### src/rtl/dff_write_arbiter_if.sv
// dff_write_arbiter_if: request/write bus between four requesters and the shared register arbiter
//   req[3:0]        level request per requester, held until its ack
//   wdata[4*W-1:0]  requester i drives slice [i*W +: W]
//   grant[3:0]      one-hot current owner, zero when idle
//   ack[3:0]        one-cycle completion pulse to the owner
//   q, qbar         shared register and its complement
//   busy            arbiter is not idle
//   last_owner      index of the most recently acked requester
//   q_valid         sticky, set once any write has completed
interface dff_write_arbiter_if #(parameter int WIDTH = 8);
  logic [3:0]         req;
  logic [4*WIDTH-1:0] wdata;
  logic [3:0]         grant;
  logic [3:0]         ack;
  logic [WIDTH-1:0]   q;
  logic [WIDTH-1:0]   qbar;
  logic               busy;
  logic [1:0]         last_owner;
  logic               q_valid;
  modport master (output req, wdata, input grant, ack, q, qbar, busy, last_owner, q_valid);
  modport slave  (input req, wdata, output grant, ack, q, qbar, busy, last_owner, q_valid);
endinterface

### src/rtl/dff_write_arbiter.sv
// dff_write_arbiter: round-robin arbiter granting four requesters write access to one shared register
//   clock    rising-edge clock
//   reset_n  asynchronous active-low reset
//   bus      dff_write_arbiter_if slave: req/wdata in; grant/ack/q/qbar/busy/last_owner/q_valid out
module dff_write_arbiter #(
  parameter int WIDTH = 8
) (
  input logic                clock,
  input logic                reset_n,
  dff_write_arbiter_if.slave bus
);
  typedef enum logic [1:0] {IDLE, GRANT, ACK} state_t;
  state_t           state_q, state_d;
  logic [1:0]       ptr_q, ptr_d, win_q, win_d, last_q, last_d, pick;
  logic [3:0]       grant_q, grant_d, ack_q, ack_d;
  logic [WIDTH-1:0] q_q, q_d;
  logic             valid_q, valid_d;
  // first set request at or after ptr, wrapping modulo 4; descending scan so the nearest wins
  always_comb begin
    pick = ptr_q;
    for (int k = 3; k >= 0; k--)
      if (bus.req[ptr_q + 2'(k)]) pick = ptr_q + 2'(k);
  end
  always_comb begin
    state_d = state_q;
    ptr_d   = ptr_q;
    win_d   = win_q;
    last_d  = last_q;
    grant_d = grant_q;
    ack_d   = ack_q;
    q_d     = q_q;
    valid_d = valid_q;
    if (state_q == IDLE && |bus.req) begin
      win_d   = pick;
      grant_d = 4'b1 << pick;
      state_d = GRANT;
    end else if (state_q == GRANT) begin
      q_d     = bus.wdata[win_q*WIDTH +: WIDTH];
      ack_d   = grant_q;
      state_d = ACK;
    end else if (state_q == ACK) begin
      ack_d   = '0;
      grant_d = '0;
      ptr_d   = win_q + 2'd1;
      last_d  = win_q;
      valid_d = 1'b1;
      state_d = IDLE;
    end
  end
  always_ff @(posedge clock or negedge reset_n) begin
    if (!reset_n) begin
      state_q <= IDLE;
      ptr_q   <= '0;
      win_q   <= '0;
      last_q  <= '0;
      grant_q <= '0;
      ack_q   <= '0;
      q_q     <= '0;
      valid_q <= 1'b0;
    end else begin
      state_q <= state_d;
      ptr_q   <= ptr_d;
      win_q   <= win_d;
      last_q  <= last_d;
      grant_q <= grant_d;
      ack_q   <= ack_d;
      q_q     <= q_d;
      valid_q <= valid_d;
    end
  end
  assign bus.grant      = grant_q;
  assign bus.ack        = ack_q;
  assign bus.q          = q_q;
  assign bus.qbar       = ~q_q;
  assign bus.busy       = state_q != IDLE;
  assign bus.last_owner = last_q;
  assign bus.q_valid    = valid_q;
endmodule
### src/flat_wrapper.sv
// flat-port wrapper written by rule: the top's interface ports become plain ports
module dff_write_arbiter_flat 
#(
  parameter int WIDTH = 8
)
  (clock, reset_n, bus_req, bus_wdata, bus_grant, bus_ack, bus_q, bus_qbar, bus_busy, bus_last_owner, bus_q_valid);
  dff_write_arbiter_if #(.WIDTH(WIDTH)) bus_i ();
  input logic clock;
  input logic reset_n;
  input wire logic [$bits(bus_i.req)-1:0] bus_req;
  input wire logic [$bits(bus_i.wdata)-1:0] bus_wdata;
  output wire logic [$bits(bus_i.grant)-1:0] bus_grant;
  output wire logic [$bits(bus_i.ack)-1:0] bus_ack;
  output wire logic [$bits(bus_i.q)-1:0] bus_q;
  output wire logic [$bits(bus_i.qbar)-1:0] bus_qbar;
  output wire logic [$bits(bus_i.busy)-1:0] bus_busy;
  output wire logic [$bits(bus_i.last_owner)-1:0] bus_last_owner;
  output wire logic [$bits(bus_i.q_valid)-1:0] bus_q_valid;
  assign bus_i.req = bus_req;
  assign bus_i.wdata = bus_wdata;
  assign bus_grant = bus_i.grant;
  assign bus_ack = bus_i.ack;
  assign bus_q = bus_i.q;
  assign bus_qbar = bus_i.qbar;
  assign bus_busy = bus_i.busy;
  assign bus_last_owner = bus_i.last_owner;
  assign bus_q_valid = bus_i.q_valid;
  dff_write_arbiter #(.WIDTH(WIDTH)) u_core (.clock(clock), .reset_n(reset_n), .bus(bus_i));
endmodule
### config.mk
export PLATFORM = asap7
export DESIGN_NAME = dff_write_arbiter_flat
export DESIGN_NICKNAME = d
export VERILOG_FILES = /design/src/rtl/dff_write_arbiter_if.sv /design/src/rtl/dff_write_arbiter.sv /design/src/flat_wrapper.sv
export SDC_FILE = /design/constraint.sdc
export NUM_CORES = 1
export LEC_CHECK = 0
export BUFFER_PORTS_ARGS = -buffer_cell BUFx2_ASAP7_75t_R
export CAP_MARGIN = 20
export CORE_ASPECT_RATIO = 0.5
export CORE_MARGIN = 1.5
export CORE_UTILIZATION = 27
export CORNER = WC
export CTS_CLUSTER_DIAMETER = 30
export DETAILED_ROUTE_END_ITERATION = 7
export GPL_ROUTABILITY_DRIVEN = 0
export GPL_TIMING_DRIVEN = 1
export PLACE_DENSITY = 0.6
export SETUP_SLACK_MARGIN = 20.0
export SLEW_MARGIN = 20
export SYNTH_ARGS = -nofsm -noshare
export SYNTH_HDL_FRONTEND = slang
export SYNTH_SLANG_ARGS = --single-unit
### constraint.sdc
# times in ps, capacitances in fF
create_clock -name clock -period 530 [get_ports clock]
set_clock_uncertainty 10 [all_clocks]
set_input_delay 26.5 -clock clock [delete_from_list [all_inputs] [get_ports clock]]
set_output_delay 26.5 -clock clock [all_outputs]
set_load 2 [all_outputs]
* After elaboration in Yosys (flattened, before gate mapping)
Cells that the tools add are included.
** Word-level totals
- Word-level logic and storage cells :: 54
- Output and inout port bits :: 28
- Register bits after elaboration :: 25
- Input port bits :: 38
** Operators by class
- $lt $le $gt $ge :: 4
- Multiplexer cells :: 19
- Eq/ne operators :: 3
- Bitwise gates (word level) :: 3
- Reductions and logical operators :: 11
- $add $sub $neg :: 4
- Shift-type cells :: 2
** Operators with widths (count)
- $shiftx 32x6->8 :: 1
- $mux 4 :: 4
- $mux 2 :: 7
- $lt 2x3->1 const B :: 4
- $bmux 1 s2 :: 4
- $not 8->8 :: 1
- $reduce_and 2->1 :: 3
- $reduce_bool 2->1 :: 3
- $add 2x1->2 const B :: 2
- $add 2x2->2 const B :: 2
- $mux 1 :: 4
- $reduce_or 4->1 :: 1
- $shl 1x2->4 const A :: 1
- $reduce_and 3->1 :: 1
- $reduce_bool 3->1 :: 1
- $eq 2x1->1 const B :: 1
- $eq 2x2->1 const B :: 1
- $logic_not 2->1 :: 1
- $ne 2x1->1 const B :: 1
- $not 1->1 :: 2
- $logic_and 1x1->1 :: 1

* Logic depth before layout (Yosys ltp)
Gate-level depths: netlist (run 1).
- Depth in word-level cells :: 9
- Gate-level depth with buffers :: 6
- Gate-level depth less buffers :: 4

* Least setup slack after synthesis (run 1)
OpenSTA, ideal clock, no wires.
- Kind :: register to register
- Start point :: register u_core.win_q[1]
- End point :: register u_core.q_q[4] (netlist: u_core.bus.q[4])
- Cell stages (with the launch flop) :: 7
- Path slack :: 160.7 ps
- Data required time :: 480.2 ps
- Clock period less this slack :: 369.3 ps
- Path buffers :: 2
- Arrival :: 319.5 ps
- Cells stage by stage :: DFFASRHQNx1 -> BUFx2 -> BUFx2 -> NAND2x1 -> OA211x2 -> OR3x1 -> OAI21x1
** Between the ends
- Cells in the longest elaborated chain, start to end :: 1
** RTL lines
- start: declaration :: line dff_write_arbiter.sv:14 : logic [1:0] ptr_q, ptr_d, win_q, win_d, last_q, last_d, pick;
- start signal: assignment :: line dff_write_arbiter.sv:63 : win_q <= win_d;
- $shiftx 32x6->8 :: line dff_write_arbiter.sv:38 : q_d = bus.wdata[win_q*WIDTH +: WIDTH];
- end signal: assignment :: line dff_write_arbiter.sv:67 : q_q <= q_d;
- end: declaration :: line dff_write_arbiter.sv:16 : logic [WIDTH-1:0] q_q, q_d;
Every way passes these cells.
A chain may end at the register's enable or synchronous reset.

* Worst setup path after layout (run 1)
- Start point :: register u_core.state_q[0]
- End point :: register u_core.ack_q[2] (netlist: u_core.bus.ack[2])
** Between the ends
- Cells in the longest elaborated chain, start to end :: 4
** RTL lines
- start: declaration :: line dff_write_arbiter.sv:13 : state_t state_q, state_d;
- start signal: assignment :: line dff_write_arbiter.sv:61 : state_q <= state_d;
- branches (longest 4 deep; another with $eq 2x2->1)
- end signal: assignment :: line dff_write_arbiter.sv:66 : ack_q <= ack_d;
- end: declaration :: line dff_write_arbiter.sv:15 : logic [3:0] grant_q, grant_d, ack_q, ack_d;
Several ways; the timed one is not identified.

==> impl_metrics.json, run 1 <==
{
  "worst_setup_hold_path_clk_slew_ps": 44,
  "port_buffers": 65,
  "max_stage_delay_ps": 135,
  "run_status": "complete, no violations",
  "setup.worst_path.class": "reg -> reg",
  "hold_path_class": "in -> async",
  "max-cap-violations": 0,
  "cp.buffers_inverters": 1,
  "clock_path_buffers": 2,
  "nFillCells": 441,
  "crit_slowest_cell": "DFFASRHQNx1_ASAP7_75t_R",
  "powerDensity_nw_per_um2": 9380,
  "grt_setup_unrepaired": "false",
  "ctsHtreeMaxLevel": 1,
  "nets_finish": 298,
  "cp.required_ps": 566,
  "finalWorstSetupSlack_ps": 115,
  "wl_um": 545,
  "cts_repair_resize_count": 0,
  "detail_route.wl_per_cell_um": 1.79,
  "cp_common_cell": "NAND2x1_ASAP7_75t_R",
  "cts_root_buffer": "BUFx4_ASAP7_75t_R",
  "postSynthRegisterBits": 25,
  "via_per_inst": 5.93,
  "drt_pass1_iterations": 2,
  "maxClockFrequency_mhz": 2410,
  "grtUsageTotal_pct": 4.36,
  "timing.rr.start": "u_core.state_q[0]",
  "p_leak_nw": 265,
  "core_area_um2": 79.8,
  "post-route-min-period_ps": 415,
  "synth_async_sr_flop_share_pct": 100,
  "slew_violations": 0,
  "finalSetupTns_ps": 0,
  "design.die.area_um2": 150,
  "first_iter_violations": 48,
  "syn-mean-instance-area_um2": 0.130,
  "final_worst_path_period_share_pct": 78.3,
  "synth_cell_types": 28,
  "grt_start_max_net_pins": 33,
  "die_w_um": 15.9,
  "synth-main-ff-cell": "DFFASRHQNx1_ASAP7_75t_R",
  "postCtsSetupBuffers": 0,
  "timing.critical_path.from": "u_core.state_q[0]",
  "yosysSeqAreaShare_pct": 42.2,
  "rows": 23,
  "cts_sinks": 25,
  "syn2layout_area_growth_pct": 30.9,
  "yosysWarnings": 1,
  "global_route_overflow": 0,
  "die_h_um": 9.45,
  "io_pins": 66,
  "num_antenna_cells": 0,
  "antenna_left": 0,
  "detailedPlacementHpwl_um": 443,
  "area_of_combinational_cells_with_multiple_inputs_um2": 10.2,
  "pre_cts_slack_ps": 113,
  "gate_family_responsible_for_the_most_delay_along_the_worst_path": "simple AND/OR/NAND/NOR gates",
  "vias_in_the_first_global_route": 1780,
  "cts_tree": "built",
  "cells_traversed_along_the_worst_timing_path": "INVx2, NAND2x1, NAND2x1, OAI22x1",
  "cp_data_arrival_time_ps": 451,
  "wire_length_of_the_first_global_routing_pass_um": 834,
  "startpoint_type": "register",
  "register_cell_area_after_layout_um2": 9.48,
  "drc": 0,
  "initial_utilization_pct": 28.1,
  "post_synth_instance_area_um2": 22.4,
  "synthCells": 173,
  "fin_hold_viols": 0,
  "cts_inserted_buffers": 3,
  "endpoint_kind": "register",
  "worst_skew_pair_later_pin_latency_ps": 79,
  "worst_case_hold_slack_ps": 1.86,
  "via_count": 1810,
  "ir_worst_vdd_v": 0.00281,
  "worst_slew_margin_rel_pct": 39.6,
  "final-setup-viol-count": 0,
  "tightest_slew_ps": 193,
  "drive_above_1_share_pct": 38.2,
  "critical_path_peak_fanout": 13
}
[state kept, by name, summed over array words and instances (netlist names)]
signal	flops
u_core.state_q	2
u_core.win_q	2
u_core.bus.q_valid	1
u_core.bus.last_owner	2
u_core.ptr_q	2
u_core.bus.grant	4
u_core.bus.ack	4
u_core.bus.q	8
[routing by layer]
layer	wire length, µm	global-route usage [%]	up-vias
M1	-	-	710
M2	224	9.25	949
M3	238	8.59	100
M4	36	1.11	51
M5	45	2.34	0
M6	0	0	0
M7	0	0	-
[power breakdown]
part / switching [W] / leakage, nW / internal [W]
Clock: 0.0000148 / 7.07 / 0.00000925
Sequential: 0.0000229 / 58.2 / 0.0000714
Combinational: 0.0000828 / 199 / 0.0000741
[logic make-up after synthesis]
group | Yosys count | synth area share (%)
buf+inv | 53 | 12.3
xor+xnor | 1 | 0.715
simple gates | 41 | 16.3
other cells | 1 | 0.195
compound gates | 52 | 28.3
flops | 25 | 42.2
[stage by stage]
step                total power [W]  instances  area (µm²)  utilization [%]
floorplan                  0.000216        197        23.5                -
global placement           0.000253        299        28.8             36.1
detailed placement         0.000255        299        28.8             36.1
CTS                        0.000279        305        29.4             36.8
global route               0.000289        305        29.4             36.8
finish                     0.000276        305        29.4             36.8
[worst paths after layout]
| path | end | slack [ps] | cells past startpoint |
|---|---|---|---|
| setup / recovery | u_core.bus.ack[2] | 115 | 4 |
| hold / removal | u_core.ptr_q[0] | 2 | 3 |
| setup reg to reg | u_core.bus.ack[2] | 115 | 4 |
| hold reg to reg | u_core.bus.ack[2] | 71 | 1 |
| max in group asynchronous | u_core.bus.q[6] | 463 | 3 |
| min in group clock | u_core.bus.grant[3] | 3 | 4 |
[layout by cell type, fill, tap and decap left out, drive strengths merged, types with 2 or more instances in the layout]
master and n:
BUF 71, AO21 7, DFFASRHQN 25, AOI22 3, OA211 17, TIEHI 25
AOI21 5, OR3 8, NOR2 2, OAI21 9, AND3 3, INV 44
AND2 5, OAI22 5, NAND2 22
[worst register-to-register path, stage by stage, from the launching register on]
cell,delay [ps]
DFFASRHQNx1_ASAP7_75t_R,135
INVx2_ASAP7_75t_R,36
NAND2x1_ASAP7_75t_R,100
NAND2x1_ASAP7_75t_R,69
OAI22x1_ASAP7_75t_R,33
[cell usage after synthesis, drive strengths merged (2+ instances only)]
cell type,count,area (µm²)
AO21,7,0.612
AND3,3,0.262
INV,43,1.90
DFFASRHQN,25,9.48
OAI22,5,0.729
AND2,5,0.496
NAND2,22,1.92
AOI21,5,0.583
OA211,17,1.98
OR3,8,0.700
OAI21,9,1.05
AOI22,3,0.437
BUF,10,0.860
NOR2,2,0.175
[area by class of cell]
cell class	count	area share [%]
clock buffers	3	1.04
clock inverters	1	0.397
inverters	43	6.45
multi-input cells	94	34.6
flip-flops and latches	25	32.3
well taps	46	4.57
tie cells	25	3.72
repair buffers	68	16.9
[timing repair]
action | 4_1_cts | 5_1_grt
endpoints found under the hold margin | 25 | 0
endpoints found under the setup margin | 0 | 0
hold buffers | 2 | 0
Power figures use the tool's default switching activity.
==> inputs of run 2 (changes only) <==
--- a/config.mk
+++ b/config.mk
@@ -5,6 +5,7 @@
 export SDC_FILE = /design/constraint.sdc
 export NUM_CORES = 1
 export LEC_CHECK = 0
+export ABC_AREA = 1
 export BUFFER_PORTS_ARGS = -buffer_cell BUFx2_ASAP7_75t_R
 export CAP_MARGIN = 20
 export CORE_ASPECT_RATIO = 0.5
@@ -15,7 +16,7 @@
 export DETAILED_ROUTE_END_ITERATION = 7
 export GPL_ROUTABILITY_DRIVEN = 0
 export GPL_TIMING_DRIVEN = 1
-export PLACE_DENSITY = 0.6
+export PLACE_DENSITY = 0.61
 export SETUP_SLACK_MARGIN = 20.0
 export SLEW_MARGIN = 20
 export SYNTH_ARGS = -nofsm -noshare
==> constraint.sdc (replaced) <==
# times in ps, capacitances in fF
create_clock -name clock -period 360 [get_ports clock]
set_clock_uncertainty 10 [all_clocks]
set_input_delay 18 -clock clock [delete_from_list [all_inputs] [get_ports clock]]
set_output_delay 18 -clock clock [all_outputs]
set_load 2 [all_outputs]
==> run 2 against run 1 <==
Net effect: the run now ends with setup timing unresolved; design area grew 14%; routed wire length grew 11%; power grew 99%; die area is 8.2% higher; count of clock-buffer cells in the layout is the same; non-clock buffer count up 19; sequential power is 27% higher; critical path depth up 4; via count up 14%; critical path type unchanged; critical endpoint is now u_core.bus.grant[2]; largest cell class unchanged.
==> impl_metrics.json, run 2 <==
{
  "crit_slowest_cell": "DFFASRHQNx1_ASAP7_75t_R",
  "final-setup-viol-count": 6,
  "detailedPlacementHpwl_um": 510,
  "synth.cells.most_frequent": "OA21x2_ASAP7_75t_R (41), INVx1_ASAP7_75t_R (34), DFFASRHQNx1_ASAP7_75t_R (25)",
  "post-route-min-period_ps": 408,
  "core_area_um2": 87.8,
  "grt_start_max_net_pins": 26,
  "cells_traversed_along_the_worst_timing_path": "BUFx6f, XOR2x1, OAI21x1, NAND2x2, AOI21x1, NOR2x1, XOR2x1, OAI21x1",
  "hold_path_class": "in -> async",
  "largest_reg_flops": 8,
  "maxClockFrequency_mhz": 2450,
  "utilization_pct": 38.1,
  "netlist.area_leader.share_pct": 38.0,
  "finalWorstSetupSlack_ps": -48.1,
  "ctsHtreeMaxLevel": 1,
  "worst_skew_pair_later_pin_latency_ps": 79,
  "placed_area_um2": 32.5,
  "drc": 0,
  "finalInstanceArea_um2": 33.4,
  "rows": 24,
  "ir_worst_vdd_v": 0.00352,
  "nets_finish": 335,
  "violations": "setup timing",
  "endpoint_kind": "register",
  "area_of_combinational_cells_with_multiple_inputs_um2": 12.7,
  "synthCells": 191,
  "critical_path_peak_fanout": 10,
  "nFillCells": 445,
  "cts_root_buffer": "BUFx4_ASAP7_75t_R",
  "syn2layout_area_growth_pct": 34.2,
  "via_per_inst": 5.98,
  "setup.worst_path.class": "reg -> reg",
  "worst_case_hold_slack_ps": 15.4,
  "p_leak_nw": 331,
  "port_buffers": 65,
  "cp.required_ps": 406,
  "drt_pass1_iterations": 3,
  "max_stage_delay_ps": 102,
  "synth.top_cells.by_area": "DFFASRHQNx1_ASAP7_75t_R (38%), OA21x2_ASAP7_75t_R (17%), OAI21x1_ASAP7_75t_R (6.1%)",
  "synth_top_area_cell": "DFFASRHQNx1_ASAP7_75t_R",
  "grtUsageTotal_pct": 4.58,
  "cp_data_arrival_time_ps": 454,
  "run_status": "finished, violations left",
  "wl_um": 607,
  "die_w_um": 16.6,
  "max-cap-violations": 0,
  "detail_route.wl_per_cell_um": 1.76,
  "cp.buffers_inverters": 1,
  "mostFrequentLayoutCells": "BUFx2_ASAP7_75t_R (81), OA21x2_ASAP7_75t_R (41), INVx1_ASAP7_75t_R (31)",
  "yosysSeqAreaShare_pct": 38.0,
  "via_count": 2057,
  "slew_violations": 0,
  "synth_cell_types": 25,
  "worst_setup_hold_path_clk_slew_ps": 44,
  "antenna_left": 0,
  "synthMostInstantiatedCell": "OA21x2_ASAP7_75t_R",
  "cts_tree": "built",
  "io_pins": 66,
  "gate_family_responsible_for_the_most_delay_along_the_worst_path": "flip-flops",
  "worst_slew_margin_rel_pct": 46.2,
  "cts_sinks": 25,
  "post_synth_instance_area_um2": 24.9,
  "postSynthRegisterBits": 25,
  "vias_in_the_first_global_route": 2011,
  "num_antenna_cells": 0,
  "design.die.area_um2": 162,
  "global_route_overflow": 0,
  "startpoint_type": "register",
  "yosysWarnings": 1,
  "tightest_slew_ps": 172,
  "initial_utilization_pct": 28.4,
  "grt_setup_unrepaired": "true",
  "clock_path_buffers": 2,
  "layout_commonest_cell": "BUFx2_ASAP7_75t_R",
  "register_cell_area_after_layout_um2": 9.48,
  "fin_hold_viols": 0,
  "synth_async_sr_flop_share_pct": 100,
  "drive_above_1_share_pct": 49.7,
  "die_h_um": 9.80,
  "final_worst_path_period_share_pct": 113,
  "synth-main-ff-cell": "DFFASRHQNx1_ASAP7_75t_R",
  "cts_inserted_buffers": 3,
  "first_iter_violations": 32,
  "syn-mean-instance-area_um2": 0.131,
  "pre_cts_slack_ps": -50.3,
  "total_power_w": 0.000549,
  "powerDensity_nw_per_um2": 16400,
  "wire_length_of_the_first_global_routing_pass_um": 980
}
-- run 2: changes by cell type in the layout (fill, tap and decap cells not counted), sizes merged, moves of 5 or more --
cell	before	now
BUF	71	90
NAND2	22	14
OR4	1	9
NOR2	2	12
INV	44	37
OA21	1	41
OAI22	5	0
OA211	17	0
-- run 2: worst reg2reg max path: stages (launching register included) --
cell and delay, ps:
DFFASRHQNx1_ASAP7_75t_R 102, BUFx6f_ASAP7_75t_R 45, XOR2x1_ASAP7_75t_R 52, OAI21x1_ASAP7_75t_R 29
NAND2x2_ASAP7_75t_R 21, AOI21x1_ASAP7_75t_R 31, NOR2x1_ASAP7_75t_R 27, XOR2x1_ASAP7_75t_R 45
OAI21x1_ASAP7_75t_R 22
-- run 2: cell type report --
type                            count  share of cell area, %
Multi-Input combinational cell    119                   38.0
Sequential cell                    25                   28.3
Timing Repair Buffer               87                   20.0
Inverter                           36                   5.06
Tap cell                           48                   4.18
Tie cell                           25                   3.27
Clock buffer                        3                  0.915
Clock inverter                      1                  0.262
-- run 2: layer usage --
metal  part of all wire [%]  track usage [%]  routed length [µm]
M7                        0                0                   0
M2                       36             9.64                 220
M3                       46             8.55                 280
M5                       10             2.97                  61
M6                        0                0                   0
M4                      7.2             1.31                  44
-- run 2: repair_timing --
item / CTS / global route
setup buffers: 1 / 0
pin swaps: 0 / 1
hold buffers: 3 / 0
gates resized for setup: 1 / 7
setup endpoints to repair: 14 / 18
endpoints found under the hold margin: 25 / 0
-- run 2: cells by family (layout without fill, tap and decap cells) --
kind of cell / after synthesis / count (layout) / synth area share (%)
compound gates: 69 / 69 / 29.5
simple gates: 46 / 46 / 18.4
buf+inv: 46 / 127 / 11.1
flops: 25 / 25 / 38.0
xor+xnor: 4 / 4 / 2.75
other cells: 1 / 25 / 0.175
-- run 2: final timing paths --
kind | startpoint | to | slack [ps] | cells past startpoint
worst max-delay path | u_core.ptr_q[0] | u_core.bus.grant[2] | -48 | 8
worst min-delay path | reset_n | u_core.bus.q[1] | 15 | 4
worst max register to register | u_core.ptr_q[0] | u_core.bus.grant[2] | -48 | 8
worst min register to register | u_core.bus.last_owner[0] | u_core.bus.last_owner[0] | 75 | 1
max in group asynchronous | reset_n | u_core.bus.q[2] | 278 | 4
min in group clock | bus_wdata[9] | u_core.bus.q[1] | 26 | 4
-- run 2: power breakdown --
part / total [W] / internal (W) / switching, W
Sequential: 0.000120 / 0.000104 / 0.0000162
Clock: 0.0000338 / 0.0000130 / 0.0000208
Combinational: 0.000396 / 0.000186 / 0.000209
-- run 2: metrics by stage --
stage	std cells	setup TNS, ps
global route	344	-333
detailed placement	336	-256
floorplan	215	-181
global placement	336	-208
CTS	344	-258
finish	344	-243
==> inputs of run 3 (changes only) <==
--- a/config.mk
+++ b/config.mk
@@ -8,6 +8,8 @@
 export ABC_AREA = 1
 export BUFFER_PORTS_ARGS = -buffer_cell BUFx2_ASAP7_75t_R
 export CAP_MARGIN = 20
+export CELL_PAD_IN_SITES_DETAIL_PLACEMENT = 0
+export CELL_PAD_IN_SITES_GLOBAL_PLACEMENT = 1
 export CORE_ASPECT_RATIO = 0.5
 export CORE_MARGIN = 1.5
 export CORE_UTILIZATION = 27
@@ -16,7 +18,7 @@
 export DETAILED_ROUTE_END_ITERATION = 7
 export GPL_ROUTABILITY_DRIVEN = 0
 export GPL_TIMING_DRIVEN = 1
-export PLACE_DENSITY = 0.61
+export PLACE_DENSITY = 0.73
 export SETUP_SLACK_MARGIN = 20.0
 export SLEW_MARGIN = 20
 export SYNTH_ARGS = -nofsm -noshare
==> run 3 against run 2 <==
Net effect: first-iteration DRC count increased by 75%; register-to-register slack improved by 3 ps; critical endpoint unchanged; worst hold slack improved by 6.0 ps; largest power group unchanged; die area unchanged; combinational power increased by 1%; final cell count increased by 0.29%; count of clock-buffer cells in the layout unchanged; clock power about the same; the flow still finishes with violations (setup timing); utilization increased by 0.22 points.
==> impl_metrics.json, run 3 (synthesis results as in run 2) <==
{
  "run_status": "finished, violations left",
  "violations": "setup timing",
  "mostFrequentLayoutCells": "BUFx2_ASAP7_75t_R (80), OA21x2_ASAP7_75t_R (41), INVx1_ASAP7_75t_R (29)",
  "m4_length_um": 34,
  "m2_length_um": 228,
  "global_route_overflow": 0,
  "cp_data_arrival_time_ps": 451,
  "maxClockFrequency_mhz": 2470,
  "grtUsageTotal_pct": 4.63,
  "nets_finish": 336,
  "wl_um": 619,
  "die_w_um": 16.6,
  "design.die.area_um2": 162,
  "drive_above_1_share_pct": 50.8,
  "via_count": 2032,
  "finalWorstSetupSlack_ps": -45.3,
  "top_layer": "M5",
  "vias_in_the_first_global_route": 1988,
  "rows": 24,
  "detail_route.wl_per_cell_um": 1.79,
  "max-cap-violations": 0,
  "timing.critical_path.from": "u_core.ptr_q[0]",
  "ir_worst_vdd_v": 0.00333,
  "startpoint_type": "register",
  "endpoint_kind": "register",
  "wire_length_of_the_first_global_routing_pass_um": 983,
  "die_h_um": 9.80,
  "powerDensity_nw_per_um2": 16500,
  "cts_sinks": 25,
  "layout_commonest_cell": "BUFx2_ASAP7_75t_R",
  "worst_setup_hold_path_clk_slew_ps": 43,
  "fin_hold_viols": 0,
  "cts_inserted_buffers": 3,
  "utilization_pct": 38.3,
  "cts_root_buffer": "BUFx4_ASAP7_75t_R",
  "cells_traversed_along_the_worst_timing_path": "BUFx6f, AND2x2, OAI21x1, NAND2x2, AOI21x1, NOR2x1, XOR2x1, OAI21x1",
  "crit_slowest_cell": "DFFASRHQNx1_ASAP7_75t_R",
  "drt_pass1_iterations": 2,
  "tightest_slew_ps": 175,
  "timing.rr.start": "u_core.ptr_q[0]",
  "nFillCells": 466,
  "setup.worst_path.class": "reg -> reg",
  "ctsHtreeMaxLevel": 1,
  "cp.required_ps": 406,
  "critical_path_peak_fanout": 10,
  "first_iter_violations": 56,
  "via_per_inst": 5.89,
  "worst_slew_margin_rel_pct": 45.4,
  "initial_utilization_pct": 28.4,
  "final_worst_path_period_share_pct": 113,
  "post-route-min-period_ps": 405,
  "detailedPlacementHpwl_um": 516,
  "worst_skew_pair_later_pin_latency_ps": 78,
  "p_leak_nw": 334,
  "hold_path_class": "in -> async",
  "final-setup-viol-count": 6,
  "wl_m3_um": 286,
  "slew_violations": 0,
  "largest_reg_flops": 8,
  "io_pins": 66,
  "cts_tree": "built",
  "port_buffers": 65,
  "num_antenna_cells": 0,
  "grt_setup_unrepaired": "true",
  "syn2layout_area_growth_pct": 34.9,
  "max_stage_delay_ps": 100,
  "grt_start_max_net_pins": 26,
  "clock_path_buffers": 2,
  "drc": 0,
  "antenna_left": 0,
  "cp_common_cell": "OAI21x1_ASAP7_75t_R",
  "core_area_um2": 87.8,
  "worst_case_hold_slack_ps": 21.4
}
## run 3: changes by cell type in the layout (fill, tap and decap cells not counted), sizes merged
cell,before,now
BUF,90,91
## run 3: area by class of cell
class                      count  area (µm²)  area share [%]
clock buffer                   3       0.306           0.910
clock inverter                 1      0.0875           0.260
inverter                      36        1.72            5.11
multi-input combinational    119        12.8            37.9
sequential                    25        9.48            28.2
tap                           48        1.40            4.16
tie                           25        1.09            3.25
timing repair buffer          88        6.79            20.2
## run 3: worst paths after layout
| kind | cells after the start | slack [ps] | end |
|---|---|---|---|
| worst max-delay path | 8 | -45 | u_core.bus.grant[2] |
| worst min-delay path | 4 | 21 | u_core.bus.q[1] |
| worst max register to register | 8 | -45 | u_core.bus.grant[2] |
| worst min register to register | 1 | 74 | u_core.bus.last_owner[0] |
| max in group asynchronous | 4 | 276 | u_core.ptr_q[1] |
| min in group clock | 4 | 26 | u_core.bus.q[5] |
## run 3: critical path, delay by kind of cell, from the launching register on
family,cells,cell delay [ps]
xor gates and xnor gates,1,45
buffers and inverters,1,45
and+or+nand+nor,3,93
AOI/OAI and AO/OA,3,88
DFF,1,100
## run 3: repair_timing
item / in CTS / in global routing
resized for setup: 1 / 9
setup buffers: 2 / 3
pin swaps: 0 / 1
hold buffers: 3 / 0
endpoints found under the hold margin: 25 / 0
setup endpoints to repair: 9 / 20
gates cloned: 0 / 0
## run 3: routing by layer
metal / vias up / GRT usage (%)
M3: 98 / 8.74
M2: 1076 / 9.54
M6: 0 / 0
M1: 806 / -
M4: 52 / 1.16
M5: 0 / 3.28
M7: - / 0
## run 3: where the power goes
| part | internal (W) | switching, W |
|---|---|---|
| combinational | 0.000189 | 0.000212 |
| sequential | 0.000104 | 0.0000157 |
| clock | 0.0000130 | 0.0000206 |
## run 3: metrics by stage
stage | setup WS [ps] | power [W] | setup TNS (ps) | area (µm²) | cells
2_1_floorplan | -39.7 | 0.000435 | -181 | 26.0 | 215
3_3_place_gp | -41.0 | 0.000506 | -207 | 32.4 | 333
3_5_place_dp | -48.7 | 0.000511 | -258 | 32.4 | 333
4_1_cts | -46.0 | 0.000549 | -241 | 33.2 | 342
5_1_grt | -61.1 | 0.000581 | -332 | 33.6 | 345
6_report | -45.3 | 0.000554 | -234 | 33.6 | 345
